### src/rtl/vc_rr_scheduler.sv
// vc_rr_scheduler: merges four class FIFOs into one sink, round-robin, with pop/capture/push sequencing.
// Latency: grant->pop 1 cycle, pop->push 2 cycles, 4 cycles per word; sink almost-full blocks new grants. Option: WEIGHTED_RR_EN.
module vc_rr_scheduler #(
  parameter int LINE_SIZE  = 12,
  parameter int CLASS_BITS = 2,
  parameter int BURST_MAX  = 2
) (
  input  logic                   clk,
  input  logic                   reset,
  input  logic [3:0]             almost_empty_signal,
  input  logic [4*LINE_SIZE-1:0] data_in,
  input  logic                   almost_full_signal,
  output logic [3:0]             pop_signal,
  output logic                   push_signal,
  output logic [LINE_SIZE-1:0]   data_out,
  output logic [1:0]             grant,
  output logic                   class_err
);

  typedef enum logic [1:0] {IDLE, POP, CAPTURE, PUSH} state_t;

  state_t                 state_q, state_d;
  logic [3:0]             pop_q, pop_d;
  logic                   push_q, push_d;
  logic [LINE_SIZE-1:0]   data_q, data_d;
  logic [1:0]             grant_q, grant_d;
  logic [1:0]             last_q, last_d;
  logic                   err_q, err_d;

  logic [3:0]             elig;
  logic [1:0]             rr_pick;
  logic [1:0]             scan_idx;
  logic                   found;
  logic [1:0]             next_g;
  logic [LINE_SIZE-1:0]   sel_word;

  assign elig = ~almost_empty_signal;

`ifdef WEIGHTED_RR_EN
  localparam int BW = $clog2(BURST_MAX + 1);
  logic [BW-1:0] burst_q, burst_d;
  logic          hold;
  // A zero count means no source owns the burst yet, so reset starts at source 0.
  assign hold = (burst_q != '0) && (int'(burst_q) < BURST_MAX) && elig[last_q];
`endif

  always_comb begin
    rr_pick  = last_q;
    found    = 1'b0;
    scan_idx = '0;
    for (int k = 1; k <= 4; k++) begin
      scan_idx = last_q + 2'(k);
      if (!found && elig[scan_idx]) begin
        rr_pick = scan_idx;
        found   = 1'b1;
      end
    end
  end

  always_comb begin
    sel_word = '0;
    for (int i = 0; i < 4; i++) begin
      if (grant_q == 2'(i)) sel_word = data_in[i*LINE_SIZE +: LINE_SIZE];
    end
  end

  always_comb begin
    state_d = state_q;
    pop_d   = pop_q;
    push_d  = push_q;
    data_d  = data_q;
    grant_d = grant_q;
    last_d  = last_q;
    err_d   = err_q;
    next_g  = rr_pick;
`ifdef WEIGHTED_RR_EN
    burst_d = burst_q;
`endif
    case (state_q)
      IDLE: begin
        pop_d  = '0;
        push_d = 1'b0;
        if (!almost_full_signal && (|elig)) begin
`ifdef WEIGHTED_RR_EN
          if (hold) begin
            next_g  = last_q;
            burst_d = burst_q + BW'(1);
          end else begin
            next_g  = rr_pick;
            burst_d = BW'(1);
          end
`endif
          pop_d   = 4'b0001 << next_g;
          grant_d = next_g;
          last_d  = next_g;
          state_d = POP;
        end
      end
      POP: begin
        pop_d   = '0;
        state_d = CAPTURE;
      end
      CAPTURE: begin
        // Source read latency is one cycle, so the popped word is on data_in now.
        data_d  = sel_word;
        push_d  = 1'b1;
        if (sel_word[LINE_SIZE-1 -: CLASS_BITS] != CLASS_BITS'(grant_q)) err_d = 1'b1;
        state_d = PUSH;
      end
      PUSH: begin
        push_d  = 1'b0;
        state_d = IDLE;
      end
      default: state_d = IDLE;
    endcase
  end

  always_ff @(posedge clk) begin
    if (reset) begin
      state_q <= IDLE;
      pop_q   <= '0;
      push_q  <= 1'b0;
      data_q  <= '0;
      grant_q <= '0;
      last_q  <= 2'd3;
      err_q   <= 1'b0;
`ifdef WEIGHTED_RR_EN
      burst_q <= '0;
`endif
    end else begin
      state_q <= state_d;
      pop_q   <= pop_d;
      push_q  <= push_d;
      data_q  <= data_d;
      grant_q <= grant_d;
      last_q  <= last_d;
      err_q   <= err_d;
`ifdef WEIGHTED_RR_EN
      burst_q <= burst_d;
`endif
    end
  end

  assign pop_signal  = pop_q;
  assign push_signal = push_q;
  assign data_out    = data_q;
  assign grant       = grant_q;
  assign class_err   = err_q;

endmodule

### config.mk
export PLATFORM = asap7
export DESIGN_NAME = vc_rr_scheduler
export DESIGN_NICKNAME = d
export VERILOG_FILES = /design/src/rtl/vc_rr_scheduler.sv
export SDC_FILE = /design/constraint.sdc
export NUM_CORES = 1
export LEC_CHECK = 0
export ABC_AREA = 1
export CORE_ASPECT_RATIO = 1.1
export CORE_MARGIN = 2.5
export CORE_UTILIZATION = 30
export CORNER = TC
export CTS_BUF_LIST = BUFx4_ASAP7_75t_R BUFx8_ASAP7_75t_R
export DETAILED_ROUTE_END_ITERATION = 8
export DONT_BUFFER_PORTS = 1
export GPL_TIMING_DRIVEN = 0
export SLEW_MARGIN = 20
export SYNTH_ARGS = -nofsm -noshare
export SYNTH_HDL_FRONTEND = slang
export SYNTH_SLANG_ARGS = --single-unit
export TNS_END_PERCENT = 100
### constraint.sdc
# times in ps, capacitances in fF
create_clock -name clk -period 410 [get_ports clk]
set_input_delay 20.5 -clock clk [delete_from_list [all_inputs] [get_ports clk]]
set_output_delay 20.5 -clock clk [all_outputs]
set_load 5 [all_outputs]
==> results of run 1 <==
==> flip-flops by register name, indices dropped and copies added, names as in the netlist <==
register / cells
state_q: 2
push_signal: 1
data_out: 12
grant: 2
pop_signal: 4
last_q: 2
class_err: 1
==> layer usage <==
metal | track usage | vias up | part of all wire
M1 | - | 766 | -
M2 | 0.0618 | 942 | 0.31
M3 | 0.0639 | 119 | 0.39
M4 | 0.0532 | 29 | 0.26
M5 | 0.00954 | 0 | 0.035
M6 | 0 | 0 | 0
M7 | 0 | - | 0
==> stage by stage <==
| step | worst slack, ps | hold WS [ps] | instances |
|---|---|---|---|
| 2_1_floorplan | 141 | 46.5 | 219 |
| 3_3_place_gp | 130 | 50.3 | 289 |
| 3_5_place_dp | 128 | 50.4 | 289 |
| 4_1_cts | 131 | 4.44 | 307 |
| 5_1_grt | 118 | 3.90 | 307 |
| 6_report | 131 | 4.34 | 307 |
==> final cells by class <==
| type | count | area share |
|---|---|---|
| well taps | 70 | 0.0694 |
| repair buffers | 14 | 0.0347 |
| inverters | 34 | 0.0570 |
| multi-input cells | 150 | 0.544 |
| flip-flops and latches | 24 | 0.238 |
| clock buffers | 4 | 0.0164 |
| plain buffers | 11 | 0.0407 |
==> critical path, delay by kind of cell, from the launching register on <==
family	cells	cell delay (ps)
compound gates	2	39
simple gates	7	111
buf+inv	3	55
flops	1	62
==> power by group through the flow <==
stage	logic (mW)	clock network, mW	registers, mW
after global placement	0.121	0	0.0858
final	0.125	0.0420	0.0827
after floorplan	0.112	0	0.0856
after detailed placement	0.121	0	0.0858
after CTS	0.126	0.0428	0.0828
after global routing	0.131	0.0449	0.0830
==> worst paths after layout <==
path,slack (ps),cells past startpoint,start,to
worst max-delay path,131,12,last_q[0],grant[0]
worst min-delay path,4,3,data_in[10],data_out[10]
worst max register to register,131,12,last_q[0],grant[0]
worst min register to register,53,1,class_err,class_err
==> cells in the mapped netlist (2+ instances only) <==
cell / n / share of area
OA211x2: 6 / 0.027
BUFx2: 8 / 0.023
AND3x1: 5 / 0.017
NOR2x2: 3 / 0.017
AO22x1: 6 / 0.030
AOI21x1: 15 / 0.068
DFFHQNx1: 24 / 0.27
BUFx12f: 2 / 0.020
OA21x2: 17 / 0.067
AOI22x1: 3 / 0.017
INVx1: 27 / 0.046
NAND2x2: 8 / 0.045
AND2x2: 3 / 0.010
INVx2: 6 / 0.014
AO221x1: 2 / 0.011
NOR2x1: 12 / 0.041
NOR3x1: 3 / 0.019
NAND2x1: 21 / 0.071
OR3x1: 3 / 0.010
AO21x1: 29 / 0.098
OAI21x1: 9 / 0.041
==> cells by family after synthesis <==
kind of cell,share of synthesized area
compound gates,0.359
simple gates,0.240
buf+inv,0.111
flops,0.271
xor+xnor,0.0192
==> run_results.csv, run 1 <==
group,metric,value,unit
run_status,outcome,"finished, final reports clean",
grt,first_global_vias,1774,
sta,fin_crit,279,ps
detailed_routing,wl_m3,256,µm
worst_setup_path,cp_data_required_time,455,ps
clocking,clk_pin_slew,25,ps
power_and_ir_drop,p_clk_frac,0.169,
grt,grt_overflow,0,
worst_setup_path,crit_fanout,10,
synthesis,synth_ff_type,"DFFHQNx1",
power_and_ir_drop,seq_power_share,0.332,
power_and_ir_drop,power_density,8480,mW/mm²
synthesis,yosys_warnings,1,
clocking,clk_path_buf_depth,2,
placement,globalplace.congestion,0.541,
clocking,clock_latency,53,ps
sta,rsz0062_at_grt,"false",
sta,hold_viol,0,
clocking,cts.sinks,24,
detailed_routing,drc,0,
die,rows,35,
placement,io_buffers,0,
placement,dp_hpwl,562,µm
synthesis,yosysUniqueCellTypes,28,
clocking,ctsResizeCount,0,
flow_run,cap_viol_max_count,0,
grt,grt_util_all_layers,0.0377,
die,initial_core_util,0.311,
layout,layout_commonest_cell,"AO21x1",
layout,area_growth,13.7,%
power_and_ir_drop,vdd_ir_drop_max,1850,µV
layout,final_util,0.353,
worst_setup_path,worstSetupStartpointType,"register",
sta,maxSlewHeadroom,0.750,
clocking,root_buffer,"BUFx4",
clocking,cts_hold_buffers,14,
detailed_routing,wl_m2,206,µm
die,core-area,83.2,µm²
sta,slew_violations,0,
clocking,cts_tree,"built",
die,die_w,13.9,µm
worst_setup_path,cp-end-kind,"register",
worst_setup_path,crit_type,"reg -> reg",
layout,num-nets-final,293,
power_and_ir_drop,p_sw_frac,0.396,
worst_setup_path,critPathMostFrequentCell,"NAND2x2",
layout,multi_input_area,16.0,µm²
clocking,cts_made_buffers,3,
synthesis,netlist_instances,219,
worst_setup_path,critical_path.cell_chain,"BUFx12f, INVx8, NAND2x1, NAND2x2, NAND2x2, NAND2x2, OAI21x1, INVx2, NAND2x2, NAND2x2, AO21x1, AND2x2",
power_and_ir_drop,p_int,151,µW
sta,tightest_slew,79.8,ps
synthesis,avgSynthCellArea,0.118,µm²
power_and_ir_drop,total_power,249,µW
synthesis,syn_area,25.9,µm²
power_and_ir_drop,switchingPower,98.7,µW
detailed_routing,routed-via-count,1856,
layout,drive_gt1_frac,0.316,
clocking,htreeDepth,1,
hold_path,hold_class,"in -> reg",
power_and_ir_drop,power_frac_comb,0.500,
detailed_routing,wl_m4,167,µm
synthesis,ys_seq_area_frac,0.271,
power_and_ir_drop,p_leak,24.6,nW
die,pin_count,75,
detailed_routing,viasPerCell,6.05,
layout,finalInstanceArea,29.4,µm²
grt,grt_first_pass_wirelength,965,µm
worst_setup_path,critical-path-slowest-cell,"DFFHQNx1",
detailed_routing,drt_iter0_drc,45,
layout,n_antenna_cell,0,
synthesis,syn-num-nets,274,
layout,mostFrequentLayoutCells,"29 x AO21x1, 27 x INVx1, 24 x DFFHQNx1, 22 x BUFx2, 21 x NAND2x1",
synthesis,synth-async-reset-ratio,0,
placement,place_area,27.9,µm²
layout,ff_latch_area,7.00,µm²
worst_setup_path,critical_path.max_stage_delay,62,ps
detailed_routing,antenna_left,0,
sta,setup_viol,0,
detailed_routing,wl_per_cell,2.13,µm
sta,finalCritPeriodShare,0.681,
die,dieArea,204,µm²
layout,fillers,423,
worst_setup_path,worstPathArrival,324,ps
grt,grt_max_degree,14,
clocking,cts_setup_buffers,0,
sta,fmax,3580,MHz
detailed_routing,firstDrtPassIters,3,
sta,fin_worst_skew,2.49,ps
detailed_routing,wirelength,654,µm
synthesis,synth-seq-cells,24,
sta,setup_tns,0,ps
die,die_h,14.7,µm
No activity file was read; power rests on OpenSTA's default activity.
==> run 2: changes to the inputs <==
==> constraint.sdc (replaced) <==
# times in ps, capacitances in fF
create_clock -name clk -period 260 [get_ports clk]
set_input_delay 13 -clock clk [delete_from_list [all_inputs] [get_ports clk]]
set_output_delay 13 -clock clk [all_outputs]
set_load 5 [all_outputs]
==> run 2 against run 1 <==
Effect of this change:
- the run now ends with hold timing, setup timing unresolved
- critical path depth down 2
- worst setup slack lost 140 ps
- wire length grew 5.0%
==> run_results.csv, run 2 (synthesis gave the netlist of run 1 again) <==
group,metric,value,unit
layout,num-nets-final,314,
clocking,clk_path_buf_depth,2,
power_and_ir_drop,total_power,420,µW
power_and_ir_drop,seq_power_share,0.310,
placement,dp_cells,289,
worst_setup_path,crit_fanout,8,
die,core-area,83.2,µm²
worst_setup_path,r2r_slack,-12,ps
placement,dp_hpwl,573,µm
detailed_routing,wirelength,687,µm
clocking,clock_latency,53,ps
power_and_ir_drop,p_clk_frac,0.162,
sta,maxSlewHeadroom,0.807,
worst_setup_path,worstSetupStartpointType,"register",
worst_setup_path,critical_path.cell_chain,"BUFx12, XNOR2x2, NAND2x2, NAND2x2, OAI21x1, NAND2x1, NAND2x2, NOR2x2, NAND2x1, AOI21x1",
run_status,failed_checks,"hold timing, setup timing",
detailed_routing,wl_per_cell,2.09,µm
sta,setup_slack,-12.2,ps
run_status,outcome,"finished, violations left",
placement,io_buffers,0,
worst_setup_path,worstPathArrival,315,ps
placement,place_area,28.0,µm²
worst_setup_path,critical-path-slowest-cell,"DFFHQNx1",
grt,grt_util_all_layers,0.0390,
power_and_ir_drop,vdd_ir_drop_max,2410,µV
hold_path,hold_class,"in -> reg",
sta,fmax,3670,MHz
sta,slew_violations,0,
sta,fin_worst_skew,2.07,ps
worst_setup_path,cp-end-kind,"register",
grt,grt_first_pass_wirelength,1010,µm
sta,finalCritPeriodShare,1.05,
power_and_ir_drop,switchingPower,165,µW
grt,first_global_vias,1991,
die,rows,35,
power_and_ir_drop,p_leak,27.3,nW
placement,globalplace.congestion,0.542,
sta,setup_viol,7,
detailed_routing,antenna_left,0,
layout,finalInstanceArea,31.4,µm²
clocking,cts.sinks,24,
clocking,clk_pin_slew,25,ps
detailed_routing,drt_iter0_drc,31,
layout,finalNonFillerCells,328,
power_and_ir_drop,p_int,256,µW
clocking,cts_made_buffers,3,
power_and_ir_drop,power_frac_comb,0.529,
detailed_routing,viasPerCell,6.16,
worst_setup_path,critical_path.max_stage_delay,56,ps
detailed_routing,firstDrtPassIters,4,
sta,tightest_slew,61.6,ps
power_and_ir_drop,power_density,13400,mW/mm²
worst_setup_path,critPathMostFrequentCell,"NAND2x2",
grt,grt_overflow,0,
die,dieArea,204,µm²
detailed_routing,routed-via-count,2019,
die,pin_count,75,
sta,rsz0062_at_grt,"true",
clocking,root_buffer,"BUFx4",
placement,pre_cts_ws,-21.1,ps
sta,hold_viol,2,
clocking,cts_tree,"built",
die,die_h,14.7,µm
layout,area_growth,21.7,%
power_and_ir_drop,p_sw_frac,0.392,
flow_run,cap_viol_max_count,0,
layout,n_antenna_cell,0,
die,die_w,13.9,µm
layout,largest_reg_flops,12,
layout,drive_gt1_frac,0.391,
worst_setup_path,crit_type,"reg -> reg",
grt,grt_max_degree,14,
detailed_routing,drc,0,
worst_setup_path,cp_data_required_time,303,ps
clocking,htreeDepth,1,
sta,timing.hold.ws,-0.930,ps
die,initial_core_util,0.311,
sta,fin_crit,272,ps
layout,mostFrequentLayoutCells,"29 x BUFx2, 29 x AO21x1, 26 x INVx1, 24 x DFFHQNx1, 19 x NAND2x1",
[run 2: cell count changes in the layout (fill, tap and decap cells not counted), sizes merged]
cell,delta
BUF,+21
[run 2: worst paths after layout]
| kind | startpoint | end | cells after the start |
|---|---|---|---|
| worst min register to register | class_err | class_err | 1 |
| worst max-delay path | last_q[0] | pop_signal[2] | 10 |
| worst max register to register | last_q[0] | pop_signal[2] | 10 |
| worst min-delay path | reset | class_err | 3 |
[run 2: stage by stage]
stage | util | TNS [ps]
floorplan | - | -31.7
global placement | 0.336 | -116
detailed placement | 0.336 | -125
CTS | 0.368 | -76.1
global route | 0.378 | -172
finish | 0.378 | -67.6
[run 2: per-layer routing]
| layer | GRT usage | share of wire | wire length, µm |
|---|---|---|---|
| M3 | 0.0671 | 0.40 | 278 |
| M6 | 0 | 0 | 0 |
| M4 | 0.0190 | 0.098 | 67 |
| M2 | 0.0685 | 0.31 | 212 |
| M5 | 0.0404 | 0.19 | 129 |
| M7 | 0 | 0 | 0 |
[run 2: final cells by class]
| class | instances | area [µm²] |
|---|---|---|
| fill | 451 | 51.7 |
| multi-input combinational | 150 | 16.2 |
| sequential | 24 | 7.00 |
| timing repair buffer | 35 | 2.78 |
| tap | 70 | 2.04 |
| inverter | 34 | 1.74 |
| buffer | 11 | 1.20 |
| clock buffer | 4 | 0.481 |
[run 2: repair_timing]
item	4_1_cts	5_1_grt
resized for setup	1	5
endpoints found under the hold margin	12	0
setup buffers	5	7
pin swaps	5	10
hold buffers	23	0
endpoints found under the setup margin	8	15
[run 2: critical path: cells and delay by family (launching register included)]
family	cells	cell delay, ps
XOR/XNOR	1	38
flip-flops	1	56
AO/OA/AOI/OAI	2	29
buffers and inverters	1	34
AND/OR/NAND/NOR	6	102
[run 2: power groups by stage]
| stage | Sequential [mW] | Clock, mW | Combinational [mW] |
|---|---|---|---|
| global placement | 0.135 | 0 | 0.192 |
| global route | 0.131 | 0.0718 | 0.234 |
| finish | 0.130 | 0.0679 | 0.222 |
| detailed placement | 0.135 | 0 | 0.193 |
| floorplan | 0.135 | 0 | 0.178 |
| CTS | 0.130 | 0.0684 | 0.214 |
==> run 3: changes to the inputs <==
--- a/config.mk
+++ b/config.mk
@@ -14,6 +14,7 @@
 export DETAILED_ROUTE_END_ITERATION = 8
 export DONT_BUFFER_PORTS = 1
 export GPL_TIMING_DRIVEN = 0
+export PLACE_DENSITY = 0.47
 export SLEW_MARGIN = 20
 export SYNTH_ARGS = -nofsm -noshare
 export SYNTH_HDL_FRONTEND = slang
==> run 3 against run 2 <==
Effect of this change:
- the flow finishes with violations (setup timing)
- critical path depth up 3
- first-iteration DRC count shrank 9.7%
- wire length grew 1.7%
- non-clock buffer count up 5
- sequential share of layout area down 0.61 points
- core utilization is 1.1 points higher
- power increased by 1.7%
- maximum frequency barely moved
- clock power is essentially flat
==> run_results.csv, run 3 (synthesis gave the netlist of run 1 again) <==
group,metric,value,unit
run_status,outcome,"finished, violations left",
run_status,failed_checks,"setup timing",
hold_path,holdPathStages,5,
clocking,cts_made_buffers,3,
power_and_ir_drop,p_clk_frac,0.159,
worst_setup_path,worstPathArrival,314,ps
detailed_routing,drt_iter0_drc,28,
sta,fin_worst_skew,2.38,ps
sta,fmax,3670,MHz
worst_setup_path,reg2reg_depth,13,
clocking,clock_latency,54,ps
grt,grt_max_degree,14,
detailed_routing,wl_per_cell,2.10,µm
layout,largest_reg_flops,12,
layout,num-nets-final,319,
die,pin_count,75,
sta,finalCritPeriodShare,1.05,
detailed_routing,wl_m3,280,µm
power_and_ir_drop,power_frac_comb,0.537,
power_and_ir_drop,switchingPower,166,µW
die,core-area,83.2,µm²
worst_setup_path,worstSetupStartpointType,"register",
worst_setup_path,r2r_slack,-12,ps
detailed_routing,routed-via-count,1959,
sta,slew_violations,0,
clocking,htreeDepth,1,
placement,io_buffers,0,
flow_run,cap_viol_max_count,0,
worst_setup_path,cp_data_required_time,302,ps
worst_setup_path,crit_fanout,5,
power_and_ir_drop,power_density,13200,mW/mm²
hold_path,hp-start,"data_in[11]",
placement,dp_hpwl,577,µm
grt,grt_util_all_layers,0.0415,
hold_path,hold_class,"in -> reg",
power_and_ir_drop,p_leak,28.5,nW
clocking,cts.sinks,24,
detailed_routing,antenna_left,0,
grt,grt_first_pass_wirelength,1070,µm
sta,maxSlewHeadroom,0.808,
hold_path,holdPathEnd,"class_err",
clocking,cts_tree,"built",
detailed_routing,drc,0,
worst_setup_path,crit_type,"reg -> reg",
die,die_w,13.9,µm
layout,mostFrequentLayoutCells,"33 x BUFx2, 28 x AO21x1, 26 x INVx1, 24 x DFFHQNx1",
placement,globalplace.congestion,0.540,
sta,fin_crit,272,ps
layout,fillers,454,
detailed_routing,wirelength,699,µm
die,initial_core_util,0.311,
clocking,root_buffer,"BUFx4",
clocking,clk_path_buf_depth,2,
sta,hold_viol,0,
sta,setup_slack,-12.2,ps
layout,drive_gt1_frac,0.422,
layout,n_antenna_cell,0,
layout,layout_commonest_cell,"BUFx2",
die,die_h,14.7,µm
clocking,clk_pin_slew,26,ps
detailed_routing,wl_m2,239,µm
detailed_routing,viasPerCell,5.88,
detailed_routing,firstDrtPassIters,3,
power_and_ir_drop,seq_power_share,0.304,
die,rows,35,
worst_setup_path,cp-end-kind,"register",
die,dieArea,204,µm²
sta,setup_viol,7,
sta,setup_tns,-69.5,ps
detailed_routing,wl_m4,101,µm
power_and_ir_drop,vdd_ir_drop_max,2790,µV
power_and_ir_drop,p_int,261,µW
layout,area_growth,25.1,%
sta,tightest_slew,61.6,ps
grt,grt_overflow,0,
layout,final_util,0.389,
worst_setup_path,r2r_end,"pop_signal[2]",
power_and_ir_drop,p_sw_frac,0.389,
detailed_routing,highest_layer,"M5",
sta,rsz0062_at_grt,"true",
worst_setup_path,reg2reg_from,"last_q[0]",
grt,first_global_vias,1992,
run 3: area by class of cell:
type                       count  area, µm²  share of cell area
buffer                        10       1.12              0.0347
clock buffer                   4      0.481              0.0149
inverter                      34       1.71              0.0528
multi-input combinational    150       16.5               0.509
sequential                    24       7.00               0.216
tap                           70       2.04              0.0631
timing repair buffer          41       3.53               0.109
run 3: per-layer routing:
metal  up-vias  GRT usage
M1         817          -
M2         971     0.0789
M3         121     0.0712
M4          50     0.0332
M5           0     0.0229
M6           0          0
M7           -          0
run 3: repair_timing:
item,4_1_cts,5_1_grt
pin swaps,21,4
gates resized for setup,17,1
setup endpoints to repair,11,12
setup buffers,11,2
hold endpoints to repair,13,0
hold buffers,28,0
gates cloned,0,0
run 3: how the worst max path moves through the flow:
| stage | startpoint | to | slack [ps] |
|---|---|---|---|
| after floorplan | last_q[0] | pop_signal[2] | -7 |
| after global placement | last_q[0] | pop_signal[3] | -23 |
| after detailed placement | last_q[0] | pop_signal[3] | -21 |
| after CTS | last_q[0] | pop_signal[3] | -14 |
| after global routing | last_q[0] | pop_signal[2] | -22 |
| final | last_q[0] | pop_signal[2] | -12 |
run 3: power by group through the flow:
stage | clock network [mW] | registers, mW | logic [mW]
floorplan | 0 | 0.135 | 0.178
global placement | 0 | 0.135 | 0.194
detailed placement | 0 | 0.135 | 0.194
CTS | 0.0693 | 0.130 | 0.230
global route | 0.0715 | 0.130 | 0.242
finish | 0.0680 | 0.130 | 0.230
run 3: metrics by stage:
stage	setup WS [ps]	std cells	hold WS (ps)	cell area, µm²	power, mW
CTS	-14.2	332	0.183	32.2	0.429
finish	-12.2	333	0.616	32.3	0.428
detailed placement	-21.0	289	42.8	28.0	0.329
global placement	-23.2	289	42.2	28.0	0.329
global route	-22.4	333	1.38	32.3	0.444
floorplan	-7.46	219	39.0	25.9	0.313
run 3: worst max-delay path: stages, from the launching register on:
cell and delay, ps:
DFFHQNx1 56, BUFx12 33, BUFx6f 21, NAND2x2 16
NAND2x2 12, NAND2x2 14, NAND2x2 12, OAI21x1 13
INVx2 13, NAND2x2 17, NAND2x2 15, NOR2x2 14
NAND2x1 11, AOI21x1 12
